$ cat config.mk
export PLATFORM = asap7
export DESIGN_NAME = imem_boot_loader
export DESIGN_NICKNAME = d
export VERILOG_FILES = /design/src/rtl/imem_boot_loader_pkg.sv /design/src/rtl/loader_word_packer.sv /design/src/rtl/imem_boot_loader.sv
export SDC_FILE = /design/constraint.sdc
export NUM_CORES = 1
export LEC_CHECK = 0
export ABC_AREA = 1
export BUFFER_PORTS_ARGS = -buffer_cell BUFx2_ASAP7_75t_R
export CELL_PAD_IN_SITES_DETAIL_PLACEMENT = 0
export CELL_PAD_IN_SITES_GLOBAL_PLACEMENT = 1
export CORE_ASPECT_RATIO = 1.2
export CORE_UTILIZATION = 30
export CORNER = TC
export CTS_CLUSTER_DIAMETER = 50
export DETAILED_ROUTE_END_ITERATION = 8
export GPL_TIMING_DRIVEN = 0
export PLACE_DENSITY_LB_ADDON = 0.12
export RECOVER_POWER = 50
export SLEW_MARGIN = 20
export SYNTH_ARGS = -nofsm -noshare
export SYNTH_HDL_FRONTEND = slang
export SYNTH_SLANG_ARGS = --single-unit
$ cat constraint.sdc
# times in ps, capacitances in fF
create_clock -name clk -period 550 [get_ports clk]
set_input_delay 55 -clock clk [delete_from_list [all_inputs] [get_ports clk]]
set_output_delay 55 -clock clk [all_outputs]
set_load 2 [all_outputs]
$ cat src/rtl/imem_boot_loader_pkg.sv
// Shared definitions for the instruction-memory boot loader and the processor it feeds.
// Holds the default memory geometry and the loader state encoding.
package imem_boot_loader_pkg;

  localparam int DEF_IM_DEPTH = 256;
  localparam int DEF_ADDR_W   = 16;

  typedef enum logic [3:0] {
    IDLE,
    LEN_HI,
    LEN_LO,
    DATA_HI,
    DATA_LO,
    CSUM_HI,
    CSUM_LO,
    DONE,
    ERROR
  } load_state_e;

  // The states in which the loader is consuming bytes from the stream.
  function automatic logic is_rx_state(input load_state_e s);
    return (s == LEN_HI)  || (s == LEN_LO)  ||
           (s == DATA_HI) || (s == DATA_LO) ||
           (s == CSUM_HI) || (s == CSUM_LO);
  endfunction

endpackage

$ cat src/rtl/loader_word_packer.sv
// Pairs big-endian bytes into 16-bit words and keeps the running 16-bit sum of data words.
// The held high byte is shared by the length, data and checksum fields.
module loader_word_packer (
  input  logic        clk,
  input  logic        rst,
  input  logic        clear,
  input  logic        hi_load,
  input  logic        word_load,
  input  logic [7:0]  byte_in,
  output logic [15:0] word,
  output logic [15:0] csum
);

  logic [7:0] hi_q;

  // The word is formed while the low byte is still on the bus, so the
  // consumer can act on it in the same cycle as the low-byte handshake.
  assign word = {hi_q, byte_in};

  always_ff @(posedge clk or posedge rst) begin
    if (rst) begin
      hi_q <= '0;
      csum <= '0;
    end else begin
      // NOTE: non-blocking assignments keep every register sampling pre-edge
      // values, so register order in the block does not matter.
      if (hi_load) hi_q <= byte_in;
      if (clear)          csum <= '0;
      else if (word_load) csum <= csum + word;
    end
  end

endmodule

$ cat src/rtl/imem_boot_loader.sv
// Receives a length-prefixed, checksummed byte stream and writes it into instruction memory,
// holding the processor in reset until a load completes cleanly.
module imem_boot_loader
  import imem_boot_loader_pkg::*;
#(
  parameter int IM_DEPTH = DEF_IM_DEPTH,
  parameter int ADDR_W   = DEF_ADDR_W
) (
  input  logic              clk,
  input  logic              reset,
  input  logic              start,
  input  logic              rx_valid,
  input  logic [7:0]        rx_data,
  output logic              rx_ready,
  output logic              im_we,
  output logic [ADDR_W-1:0] im_addr,
  output logic [15:0]       im_wdata,
  output logic              cpu_reset,
  output logic              load_busy,
  output logic              load_done,
  output logic              load_err
);

  localparam logic [15:0] MAX_WORDS = 16'(IM_DEPTH);

  load_state_e state_q, state_d;
  logic [15:0] len_q, word_cnt_q;
  logic [15:0] pk_word, pk_csum;
  logic        xfer, start_ok, hi_load, word_load, len_load;

  assign rx_ready  = is_rx_state(state_q);
  assign load_busy = rx_ready;
  assign load_done = (state_q == DONE);
  assign load_err  = (state_q == ERROR);
  assign xfer      = rx_valid && rx_ready;

  loader_word_packer u_packer (
    .clk       (clk),
    .rst       (reset),
    .clear     (start_ok),
    .hi_load   (hi_load),
    .word_load (word_load),
    .byte_in   (rx_data),
    .word      (pk_word),
    .csum      (pk_csum)
  );

  always_ff @(posedge clk or posedge reset) begin
    if (reset) state_q <= IDLE;
    else       state_q <= state_d;
  end

  always_comb begin
    // NOTE: every output of this block gets a default first, so no path can
    // leave one unassigned and infer a latch.
    state_d   = state_q;
    start_ok  = 1'b0;
    hi_load   = 1'b0;
    word_load = 1'b0;
    len_load  = 1'b0;
    unique case (state_q)
      IDLE, DONE, ERROR: begin
        if (start) begin
          start_ok = 1'b1;
          state_d  = LEN_HI;
        end
      end
      LEN_HI, DATA_HI, CSUM_HI: begin
        if (xfer) begin
          hi_load = 1'b1;
          state_d = (state_q == LEN_HI)  ? LEN_LO :
                    (state_q == DATA_HI) ? DATA_LO : CSUM_LO;
        end
      end
      LEN_LO: begin
        if (xfer) begin
          len_load = 1'b1;
          if (pk_word == 16'd0)           state_d = CSUM_HI;
          else if (pk_word > MAX_WORDS)   state_d = ERROR;
          else                            state_d = DATA_HI;
        end
      end
      DATA_LO: begin
        if (xfer) begin
          word_load = 1'b1;
          state_d   = (word_cnt_q + 16'd1 == len_q) ? CSUM_HI : DATA_HI;
        end
      end
      CSUM_LO: begin
        if (xfer) state_d = (pk_word == pk_csum) ? DONE : ERROR;
      end
      default: state_d = IDLE;
    endcase
  end

  // Write port is registered: the word lands one cycle after its low byte.
  always_ff @(posedge clk or posedge reset) begin
    if (reset) begin
      len_q      <= '0;
      word_cnt_q <= '0;
      im_we      <= 1'b0;
      im_addr    <= '0;
      im_wdata   <= '0;
      cpu_reset  <= 1'b1;
    end else begin
      im_we <= word_load;
      if (start_ok) begin
        len_q      <= '0;
        word_cnt_q <= '0;
        cpu_reset  <= 1'b1;
      end
      if (len_load) len_q <= pk_word;
      if (word_load) begin
        im_addr    <= ADDR_W'(word_cnt_q);
        im_wdata   <= pk_word;
        word_cnt_q <= word_cnt_q + 16'd1;
      end
      if (state_d == DONE && state_q != DONE) cpu_reset <= 1'b0;
    end
  end

endmodule

==> results.sh, run 1 <==
export IMPL_fmax_mhz=2662
export IMPL_grt_pass1_vias=5732
export IMPL_yosysSeqAreaShare=0.4141
export IMPL_synth_xor_area_share=0.06557
export IMPL_final_cell_count_no_fill=956
export IMPL_fin_crit_sh=0.6830
export IMPL_critPathLaunchType="register"
export IMPL_synth_adder_area_share=0.007116
export IMPL_dr_pass1_iters=4
export IMPL_syn_area_um2=86.05
export IMPL_power_density_nw_per_um2=8677
export IMPL_yosys_area_share_simple=0.2301
export IMPL_hold_buffers=1
export IMPL_track_usage=0.07177
export IMPL_grt_ovfl_total=0
export IMPL_synth_comb_area_leader="simple AND/OR/NAND/NOR gates"
export IMPL_cap_violations=0
export IMPL_rrSetupSlack_ps=174
export IMPL_num_rows=68
export IMPL_clock_path_buffers=2
export IMPL_insertion_delay_ps=71
export IMPL_vias=6115
export IMPL_ios=50
export IMPL_synthFlopType="DFFASRHQNx1"
export IMPL_syn_avg_cell_area_um2=0.1304
export IMPL_portBuffers=48
export IMPL_initialDrtViolationCount=76
export IMPL_min_path_type="in2reg"
export IMPL_postLayoutCellArea_um2=99.96
export IMPL_drt_total_wl_um=2104
export IMPL_clock_skew_final_ps=6.915
export IMPL_grt_start_max_net_pins=41
export IMPL_final_setup_worst_slack_ps=174.4
export IMPL_antenna_left=0
export IMPL_r2r_end="u_packer.csum[6]"
export IMPL_yosys_top_cells_count="130 x INVx1, 94 x DFFASRHQNx1, 66 x AO21x1, 62 x NOR2x1, 50 x NAND2x1"
export IMPL_synth_area_leader_cell="DFFASRHQNx1"
export IMPL_worstReg2RegStart="state_q[0]"
export IMPL_setup_viol=0
export IMPL_worstPathMaxFanout=10
export IMPL_ys_ff_latch=94
export IMPL_core_area_um2=282.6
export IMPL_critical_path_top_delay_family="buffers and inverters"
export IMPL_path_clk_slew_ps=31
export IMPL_cts_tree="done"
export IMPL_p_leak_nw=68.64
export IMPL_die_area_um2=358.8
export IMPL_sequentialPowerShare=0.322
export IMPL_dp_hpwl_um=1618
export IMPL_min_to="state_q[3]"
export IMPL_wl_per_cell_um=2.201
export IMPL_cp_num_buf_inv=4
export IMPL_yosysUniqueCellTypes=32
export IMPL_min_from="start"
export IMPL_cts_htree_levels=3
export IMPL_drive_above_1_share=0.2085
export IMPL_crit_top_cell="AND2x2"
export IMPL_synth_top_area_frac=0.4141
export IMPL_hold_violations=0
export IMPL_status="finished clean"
export IMPL_cts_made_buffers=9
export IMPL_critPathKind="reg2reg"
export IMPL_pre_cts_slack_ps=161.2
export IMPL_initial_core_util=0.3045
export IMPL_peakVddDrop_v=0.001747
export IMPL_ff2ff_path_depth=9
export IMPL_power_internal_uw=481.3
export IMPL_tns_ps=0
export IMPL_synth_warnings=1
export IMPL_async_flop_share=1.000
export IMPL_post_route_drc_count=0
export IMPL_switching_share=0.4450
export IMPL_place_inst=939
export IMPL_critPathRequiredTime_ps=599
export IMPL_grt_setup_unrepaired="false"
export IMPL_synth_compound_area_share=0.1913
export IMPL_antenna_cells=0
export IMPL_synthMostInstantiatedCell="INVx1"
export IMPL_fin_nets=830
export IMPL_p_comb_frac=0.535
export IMPL_cpMaxStageDelayCell="DFFASRHQNx1"
export IMPL_p_clk_frac=0.143
export IMPL_critPathArrivalTime_ps=424
export IMPL_cp_num_cells=9
export IMPL_worstMarginPinSlew_ps=199.3
export IMPL_p_total_uw=867.4
export IMPL_cpPeakStageDelay_ps=81
export IMPL_slew_viol_final=0
export IMPL_path_cells="AND2x2 -> AND3x1 -> BUFx2 -> AND2x2 -> INVx1 -> AND2x2 -> INVx1 -> BUFx2 -> OAI22x1"
export IMPL_grt_pass1_wl_um=3189
export IMPL_post_route_util=0.3538
export IMPL_p_switching_uw=386.0
export IMPL_die_height_um=20.55
export IMPL_hold_depth=4
export IMPL_clock_sinks=94
export IMPL_avgViaCountPerCell=6.396
export IMPL_period_minus_slack_ps=375.6
export IMPL_postCtsResizedCells=0
export IMPL_slew_headroom=0.3772
export IMPL_syn_instance_count=660
export IMPL_placed_area_um2=98.50
export IMPL_yosys_top_cells_area="DFFASRHQNx1 41%, AO21x1 6.7%, INVx1 6.6%"
export IMPL_cts_setup_buffers=0
export IMPL_clock_root_buffer="BUFx4"
export IMPL_die_x_um=17.46
export IMPL_crit_path_end_kind="register"
export IMPL_area_growth_pct=16.16
export IMPL_place_congestion=0.5545
export IMPL_hold_ws_ps=13.20
-- power groups by stage --
stage               Sequential, mW  Combinational (mW)  Clock (mW)
floorplan                    0.279               0.388           0
global placement             0.286               0.467           0
detailed placement           0.286               0.470           0
CTS                          0.280               0.471       0.127
global route                 0.283               0.491       0.133
finish                       0.279               0.464       0.124
-- final cells by class --
type	instances	area, µm²
Clock buffer	10	1.094
Tap cell	136	3.966
Sequential cell	94	35.63
Inverter	131	5.745
Multi-Input combinational cell	406	42.52
Timing Repair Buffer	51	3.718
Fill cell	1503	182.6
Tie cell	94	4.112
Clock inverter	6	1.064
Buffer	28	2.114
-- layout by cell type, fill, tap and decap left out --
master | synthesis | layout
NAND2x2 | 4 | 4
AND5x1 | 2 | 2
BUFx6f | 1 | 1
XOR2x1 | 2 | 2
BUFx2 | 27 | 78
OA21x2 | 7 | 7
OR5x1 | 1 | 1
OR4x1 | 6 | 6
XNOR2x2 | 9 | 9
INVx2 | 1 | 1
INVx5 | 0 | 1
AO32x1 | 35 | 35
NOR2x1 | 62 | 62
NAND2x1 | 50 | 50
NAND3x1 | 4 | 4
BUFx4 | 0 | 9
AOI22x1 | 1 | 1
INVx4 | 0 | 2
AO21x1 | 66 | 66
INVx6 | 0 | 1
BUFx8 | 0 | 1
CKINVDCx5p33 | 0 | 1
TIEHIx1 | 1 | 94
AND3x1 | 38 | 38
XOR2x2 | 24 | 24
INVx1 | 130 | 130
OR3x1 | 5 | 5
NOR3x1 | 5 | 5
FAx1 | 3 | 3
OR2x2 | 1 | 1
CKINVDCx6p67 | 0 | 1
OAI21x1 | 21 | 21
DFFASRHQNx1 | 94 | 94
AOI21x1 | 16 | 16
NOR2x2 | 2 | 2
OAI22x1 | 9 | 9
AND4x1 | 5 | 5
AND2x2 | 27 | 27
OA211x2 | 1 | 1
-- sequential cells by signal (all words and copies together), names as in the netlist --
signal,count
cpu_reset,1
u_packer.hi_q,8
im_we,1
len_q,16
state_q,4
im_addr,16
word_cnt_q,16
u_packer.csum,16
im_wdata,16
-- worst max path at each step --
| stage | endpoint | startpoint |
|---|---|---|
| finish | u_packer.csum[6] | state_q[0] |
| global route | u_packer.csum[6] | state_q[0] |
| CTS | u_packer.csum[6] | state_q[0] |
| detailed placement | u_packer.csum[10] | rx_data[0] |
| global placement | cpu_reset | reset |
| floorplan | cpu_reset | reset |
-- worst reg2reg max path: cells and delay by family (launching register included) --
family          cells  stage delay (ps)
buf+inv             4              125
simple gates        4              122
compound gates      1               28
flops               1               81
-- logic make-up (layout without fill, tap and decap cells) --
group | count (synthesis) | after routing
fa+ha+maj | 3 | 3
xor+xnor | 35 | 35
buf+inv | 159 | 226
other cells | 1 | 94
flops | 94 | 94
simple gates | 212 | 212
compound gates | 156 | 156
-- routing by layer --
layer,global-route usage,wire length (µm),up-vias
M1,-,-,2351
M2,0.1562,828,3521
M7,0,0,-
M4,0.01434,87,45
M5,0.01546,40,0
M6,0,0,0
M3,0.1598,1147,198
Note: power is estimated with default switching activity, not from simulation.
==> inputs of run 2 (changes only) <==
==> constraint.sdc (replaced) <==
# times in ps, capacitances in fF
create_clock -name clk -period 335 [get_ports clk]
set_input_delay 33.5 -clock clk [delete_from_list [all_inputs] [get_ports clk]]
set_output_delay 33.5 -clock clk [all_outputs]
set_load 2 [all_outputs]
==> run 2 against run 1 <==
Net effect:
- power is 67% higher
- via count grew 1.8%
- global-route usage grew 0.16 points
- clock power rose by 55%
- sequential share of layout area decreased by 1.3 points
- core utilization is 1.4 points higher
- largest power group unchanged
- highest routed layer unchanged
==> results.sh, run 2 (same netlist as run 1, synthesis figures left out) <==
export IMPL_die_x_um=17.46
export IMPL_slew_headroom=0.2626
export IMPL_cpPeakStageDelay_ps=64
export IMPL_period_minus_slack_ps=330.1
export IMPL_die_height_um=20.55
export IMPL_insertion_delay_ps=69
export IMPL_crit_path_start="word_cnt_q[0]"
export IMPL_critPathKind="reg2reg"
export IMPL_clock_path_buffers=2
export IMPL_critPathLaunchType="register"
export IMPL_grt_ovfl_total=0
export IMPL_min_path_type="in2reg"
export IMPL_num_rows=68
export IMPL_layout_common_cells="127 x INVx1, 94 x DFFASRHQNx1, 94 x TIEHIx1"
export IMPL_dr_pass1_iters=2
export IMPL_worstMarginPinSlew_ps=236.0
export IMPL_setup_viol=0
export IMPL_peakVddDrop_v=0.002821
export IMPL_antenna_cells=0
export IMPL_cpMaxStageDelayCell="DFFASRHQNx1"
export IMPL_clock_sinks=94
export IMPL_m4_length_um=90
export IMPL_cap_violations=0
export IMPL_wl_m2_um=842
export IMPL_grt_setup_unrepaired="true"
export IMPL_r2r_end="state_q[1]"
export IMPL_clock_skew_final_ps=6.126
export IMPL_grt_pass1_vias=5969
export IMPL_worstPathMaxFanout=4
export IMPL_grt_util_m2=0.1624
export IMPL_final_cell_count_no_fill=996
export IMPL_clock_root_buffer="BUFx4"
export IMPL_crit_top_cell="BUFx6f"
export IMPL_worstReg2RegStart="word_cnt_q[0]"
export IMPL_status="finished clean"
export IMPL_cp_num_buf_inv=3
export IMPL_grt_pass1_wl_um=3288
export IMPL_cts_made_buffers=9
export IMPL_crit_path_end_kind="register"
export IMPL_drive_above_1_share=0.2581
export IMPL_portBuffers=48
export IMPL_rrSetupSlack_ps=5
export IMPL_power_density_nw_per_um2=13980
export IMPL_mostFrequentLayoutCell="INVx1"
export IMPL_path_cells="BUFx6f -> NOR2x2 -> BUFx6f -> BUFx6f -> AOI21x1 -> NOR2x1 -> XOR2x2 -> NOR3x1 -> NAND2x1 -> NOR3x1 -> AOI21x1 -> OAI21x1 -> NAND2x2"
export IMPL_cts_tree="done"
export IMPL_grt_start_max_net_pins=46
export IMPL_die_area_um2=358.8
export IMPL_dp_hpwl_um=1611
export IMPL_area_growth_pct=20.62
export IMPL_post_route_drc_count=0
export IMPL_m4_usage=0.01500
export IMPL_drt_total_wl_um=2138
export IMPL_track_usage=0.07341
export IMPL_critPathRequiredTime_ps=386
export IMPL_fin_crit_sh=0.9854
export IMPL_p_total_mw=1.451
export IMPL_fmax_mhz=3029
export IMPL_ff2ff_path_depth=13
export IMPL_avgViaCountPerCell=6.249
export IMPL_wl_per_cell_um=2.147
export IMPL_core_area_um2=282.6
export IMPL_vias=6224
export IMPL_grt_busiest_layer="M2"
export IMPL_hold_violations=0
export IMPL_gr_usage_m3=0.1611
export IMPL_critical_path_top_delay_family="simple AND/OR/NAND/NOR gates"
export IMPL_initial_core_util=0.3045
export IMPL_cp_num_cells=13
export IMPL_place_inst=939
export IMPL_critPathArrivalTime_ps=381
export IMPL_cts_htree_levels=3
export IMPL_dr_wl_m3_um=1163
export IMPL_path_clk_slew_ps=32
export IMPL_fin_nets=870
export IMPL_place_congestion=0.5494
export IMPL_worstSetupEndpoint="state_q[1]"
export IMPL_antenna_left=0
export IMPL_initialDrtViolationCount=128
export IMPL_ios=50
export IMPL_p_leak_nw=75.75
export IMPL_slew_viol_final=0
-- run 2: cell count changes in the layout (fill, tap and decap cells not counted), moves of 3 or more --
cell    change
BUFx2      +12
INVx1       -3
INVx2       +3
BUFx3      +26
BUFx6f      +3
-- run 2: area by class of cell --
type / count / area, µm²
Fill cell: 1487 / 178.8
Sequential cell: 94 / 35.63
Buffer: 28 / 2.158
Clock inverter: 5 / 0.7436
Tap cell: 136 / 3.966
Multi-Input combinational cell: 406 / 43.10
Clock buffer: 11 / 1.064
Timing Repair Buffer: 91 / 7.232
Inverter: 131 / 5.788
Tie cell: 94 / 4.112
-- run 2: repair_timing --
item | CTS | global route
pin swaps | 9 | 13
endpoints found under the setup margin | 38 | 21
hold buffers | 12 | 0
gates resized for setup | 10 | 5
setup buffers | 20 | 9
hold endpoints to repair | 67 | 0
-- run 2: metrics by stage --
| step | area (µm²) | hold slack, ps | setup WS (ps) | utilization | setup TNS (ps) |
|---|---|---|---|---|---|
| floorplan | 90.15 | 43.58 | -0.8714 | - | -0.8714 |
| global placement | 97.61 | 61.67 | -44.98 | 0.3455 | -819.4 |
| detailed placement | 98.52 | 41.25 | -43.68 | 0.3487 | -843.4 |
| CTS | 103.6 | 6.548 | 0.08804 | 0.3667 | 0 |
| global route | 103.8 | 6.907 | -6.741 | 0.3673 | -12.51 |
| finish | 103.8 | 8.718 | 4.898 | 0.3673 | 0 |
-- run 2: worst min path at each step --
stage / start / depth (start not counted) / slack [ps] / endpoint
floorplan: rx_data[6] / 1 / 44 / len_q[6]
global placement: u_packer.csum[13] / 1 / 62 / u_packer.csum[13]
detailed placement: reset / 2 / 41 / im_addr[3]
CTS: start / 5 / 7 / state_q[3]
global route: rx_data[0] / 3 / 7 / len_q[0]
finish: start / 5 / 9 / state_q[3]
-- run 2: routing by layer --
layer	part of all wire	up-vias
M7	0	-
M6	0	0
M5	0.019	0
M4	0.042	43
M3	0.54	188
M2	0.39	3565
M1	-	2428
-- run 2: power breakdown --
part / leakage, nW / internal, mW / switching, mW / total [mW]
combinational: 59.7 / 0.365 / 0.441 / 0.806
clock: 1.87 / 0.0646 / 0.127 / 0.192
sequential: 14.2 / 0.382 / 0.0708 / 0.453
total: 75.8 / 0.811 / 0.639 / 1.45
-- run 2: worst reg2reg max path, stage delays in order, from the launching register on --
cell and delay, ps:
DFFASRHQNx1 64, BUFx6f 21, NOR2x2 16, BUFx6f 27, BUFx6f 22, AOI21x1 14
NOR2x1 15, XOR2x2 36, NOR3x1 16, NAND2x1 17, NOR3x1 18, AOI21x1 19
OAI21x1 17, NAND2x2 13
==> inputs of run 3 (changes only) <==
--- a/config.mk
+++ b/config.mk
@@ -20,4 +20,6 @@
 export SLEW_MARGIN = 20
 export SYNTH_ARGS = -nofsm -noshare
 export SYNTH_HDL_FRONTEND = slang
+export SYNTH_HIERARCHICAL = 1
+export SYNTH_MINIMUM_KEEP_SIZE = 0
 export SYNTH_SLANG_ARGS = --single-unit
==> run 3 against run 2 <==
Net effect:
- register-to-register slack better by 2 ps
- power is 19% higher
- routed wire length is 12% higher
- clock power is 11% higher
- global-route usage is 0.072 points lower
- worst hold slack worse by 1.5 ps
- core utilization is 0.83 points lower
- clock skew is 1.1 ps lower
- sequential cell count stayed put
- die area is 12% higher
- largest power group unchanged
==> results.sh, run 3 <==
export IMPL_status="finished clean"
export IMPL_grt_setup_unrepaired="true"
export IMPL_syn_instance_count=773
export IMPL_synth_warnings=33
export IMPL_hold_depth=4
export IMPL_cts_htree_levels=3
export IMPL_worstReg2RegStart="word_cnt_q[1]"
export IMPL_setup_viol=0
export IMPL_area_growth_pct=17.12
export IMPL_slew_viol_final=0
export IMPL_die_area_um2=402.6
export IMPL_critPathArrivalTime_ps=379
export IMPL_place_congestion=0.5370
export IMPL_grt_pass1_wl_um=3614
export IMPL_die_height_um=21.78
export IMPL_cts_tree="done"
export IMPL_hold_violations=0
export IMPL_track_usage=0.07269
export IMPL_async_flop_share=1.000
export IMPL_dp_hpwl_um=1915
export IMPL_cts_made_buffers=9
export IMPL_n_fill_cell=1747
export IMPL_fin_nets=969
export IMPL_synthFlopType="DFFASRHQNx1"
export IMPL_worstSetupEndpoint="state_q[2]"
export IMPL_cpMaxStageDelayCell="DFFASRHQNx1"
export IMPL_die_x_um=18.48
export IMPL_ios=50
export IMPL_hold_ws_ps=7.179
export IMPL_rrSetupSlack_ps=6
export IMPL_critPathLaunchType="register"
export IMPL_portBuffers=49
export IMPL_core_area_um2=319.1
export IMPL_yosys_top_cells_count="138 x INVx1, 94 x DFFASRHQNx1, 86 x NOR2x1, 63 x NAND2x1, 52 x AO21x1"
export IMPL_drt_total_wl_um=2389
export IMPL_insertion_delay_ps=69
export IMPL_grt_pass1_vias=6461
export IMPL_fmax_mhz=3044
export IMPL_min_from="start"
export IMPL_yosys_top_cells_area="DFFASRHQNx1 36%, NOR2x1 7.7%, INVx1 6.2%"
export IMPL_synth_area_leader_cell="DFFASRHQNx1"
export IMPL_ys_ff_latch=94
export IMPL_worstMarginPinSlew_ps=221.5
export IMPL_crit_path_start="word_cnt_q[1]"
export IMPL_fin_crit_sh=0.9807
export IMPL_postLayoutCellArea_um2=114.6
export IMPL_syn_avg_cell_area_um2=0.1266
export IMPL_placed_area_um2=110.3
export IMPL_p_leak_nw=83.42
export IMPL_ff2ff_path_depth=12
export IMPL_r2r_end="state_q[2]"
export IMPL_synth_top_area_frac=0.3642
export IMPL_grt_start_max_net_pins=28
export IMPL_crit_path_end_kind="register"
export IMPL_initialDrtViolationCount=79
export IMPL_critPathKind="reg2reg"
export IMPL_min_path_type="in2reg"
export IMPL_layout_common_cells="135 x INVx1, 94 x DFFASRHQNx1, 94 x TIEHIx1"
export IMPL_path_cells="BUFx3 -> NOR3x1 -> NAND2x1 -> NOR2x1 -> INVx1 -> AOI21x1 -> NOR2x1 -> NAND2x1 -> NOR2x1 -> NAND3x1 -> AND2x2 -> OAI21x1"
export IMPL_clock_root_buffer="BUFx4"
export IMPL_vias=6858
export IMPL_cpPeakStageDelay_ps=76
export IMPL_tns_ps=0
export IMPL_avgViaCountPerCell=6.206
export IMPL_cap_violations=0
export IMPL_grt_ovfl_total=0
export IMPL_clock_sinks=94
export IMPL_dr_pass1_iters=3
export IMPL_yosysUniqueCellTypes=37
export IMPL_syn_area_um2=97.83
export IMPL_crit_top_cell="NOR2x1"
export IMPL_antenna_left=0
export IMPL_antenna_cells=0
export IMPL_post_route_drc_count=0
export IMPL_num_rows=72
export IMPL_power_density_nw_per_um2=15060
export IMPL_period_minus_slack_ps=328.5
export IMPL_wl_per_cell_um=2.162
export IMPL_mostFrequentLayoutCell="INVx1"
export IMPL_clock_skew_final_ps=5.047
export IMPL_synthMostInstantiatedCell="INVx1"
export IMPL_drive_above_1_share=0.2664
export IMPL_path_clk_slew_ps=30
export IMPL_peakVddDrop_v=0.003411
export IMPL_worstPathMaxFanout=4
export IMPL_yosysSeqAreaShare=0.3642
export IMPL_clock_path_buffers=2
export IMPL_critPathRequiredTime_ps=385
export IMPL_initial_core_util=0.3066
export IMPL_slew_headroom=0.3079
[run 3: report_power, final]
group / leakage (nW) / switching, mW / internal, mW
Clock: 2.31 / 0.124 / 0.0897
Combinational: 66.8 / 0.589 / 0.440
Sequential: 14.3 / 0.0873 / 0.395
[run 3: cells by family after synthesis]
family,Yosys count,share of synthesized area
xor+xnor,50,0.08286
flops,94,0.3642
fa+ha+maj,1,0.002086
buf+inv,192,0.1019
compound gates,174,0.1931
other cells,2,0.0008942
simple gates,260,0.2548
[run 3: cell type report]
type	instances	area (µm²)	share of cell area
timing repair buffer	81	6.240	0.05446
inverter	158	7.290	0.06362
buffer	33	2.726	0.02379
multi-input combinational	485	52.53	0.4585
clock buffer	13	1.545	0.01349
tie	94	4.112	0.03588
clock inverter	3	0.3062	0.002672
tap	144	4.199	0.03665
sequential	94	35.63	0.3110
[run 3: worst min path at each step]
stage / endpoint / slack (ps)
6_report: state_q[3] / 7
5_1_grt: state_q[3] / 3
4_1_cts: im_we / 1
3_5_place_dp: im_wdata[8] / 51
3_3_place_gp: im_addr[0] / 60
2_1_floorplan: u_packer/hi_q[4] / 41
[run 3: through the flow]
step	std cells	worst slack, ps	utilization	total power, mW
floorplan	865	6.723	-	1.336
global placement	1058	-87.52	0.3436	1.505
detailed placement	1060	-48.52	0.3457	1.508
CTS	1096	0.2914	0.3576	1.738
global route	1105	-4.344	0.3591	1.807
finish	1105	6.471	0.3591	1.725
[run 3: worst max-delay path, delay by kind of cell (launching register included)]
kind / cells / cell delay (ps)
buffers and inverters: 2 / 46
DFF: 1 / 76
and+or+nand+nor: 8 / 161
AOI/OAI and AO/OA: 2 / 25
[run 3: per-layer routing]
layer / wire length, µm / track usage
M2: 919 / 0.1534
M3: 1330 / 0.1672
M4: 93 / 0.01294
M5: 45 / 0.01519
M6: 0 / 0
M7: 0 / 0
[run 3: repair_timing]
action / 4_1_cts / 5_1_grt
hold buffers: 10 / 1
setup buffers: 11 / 8
pin swaps: 2 / 9
setup endpoints to repair: 59 / 20
gates resized for setup: 11 / 4
hold endpoints to repair: 24 / 1
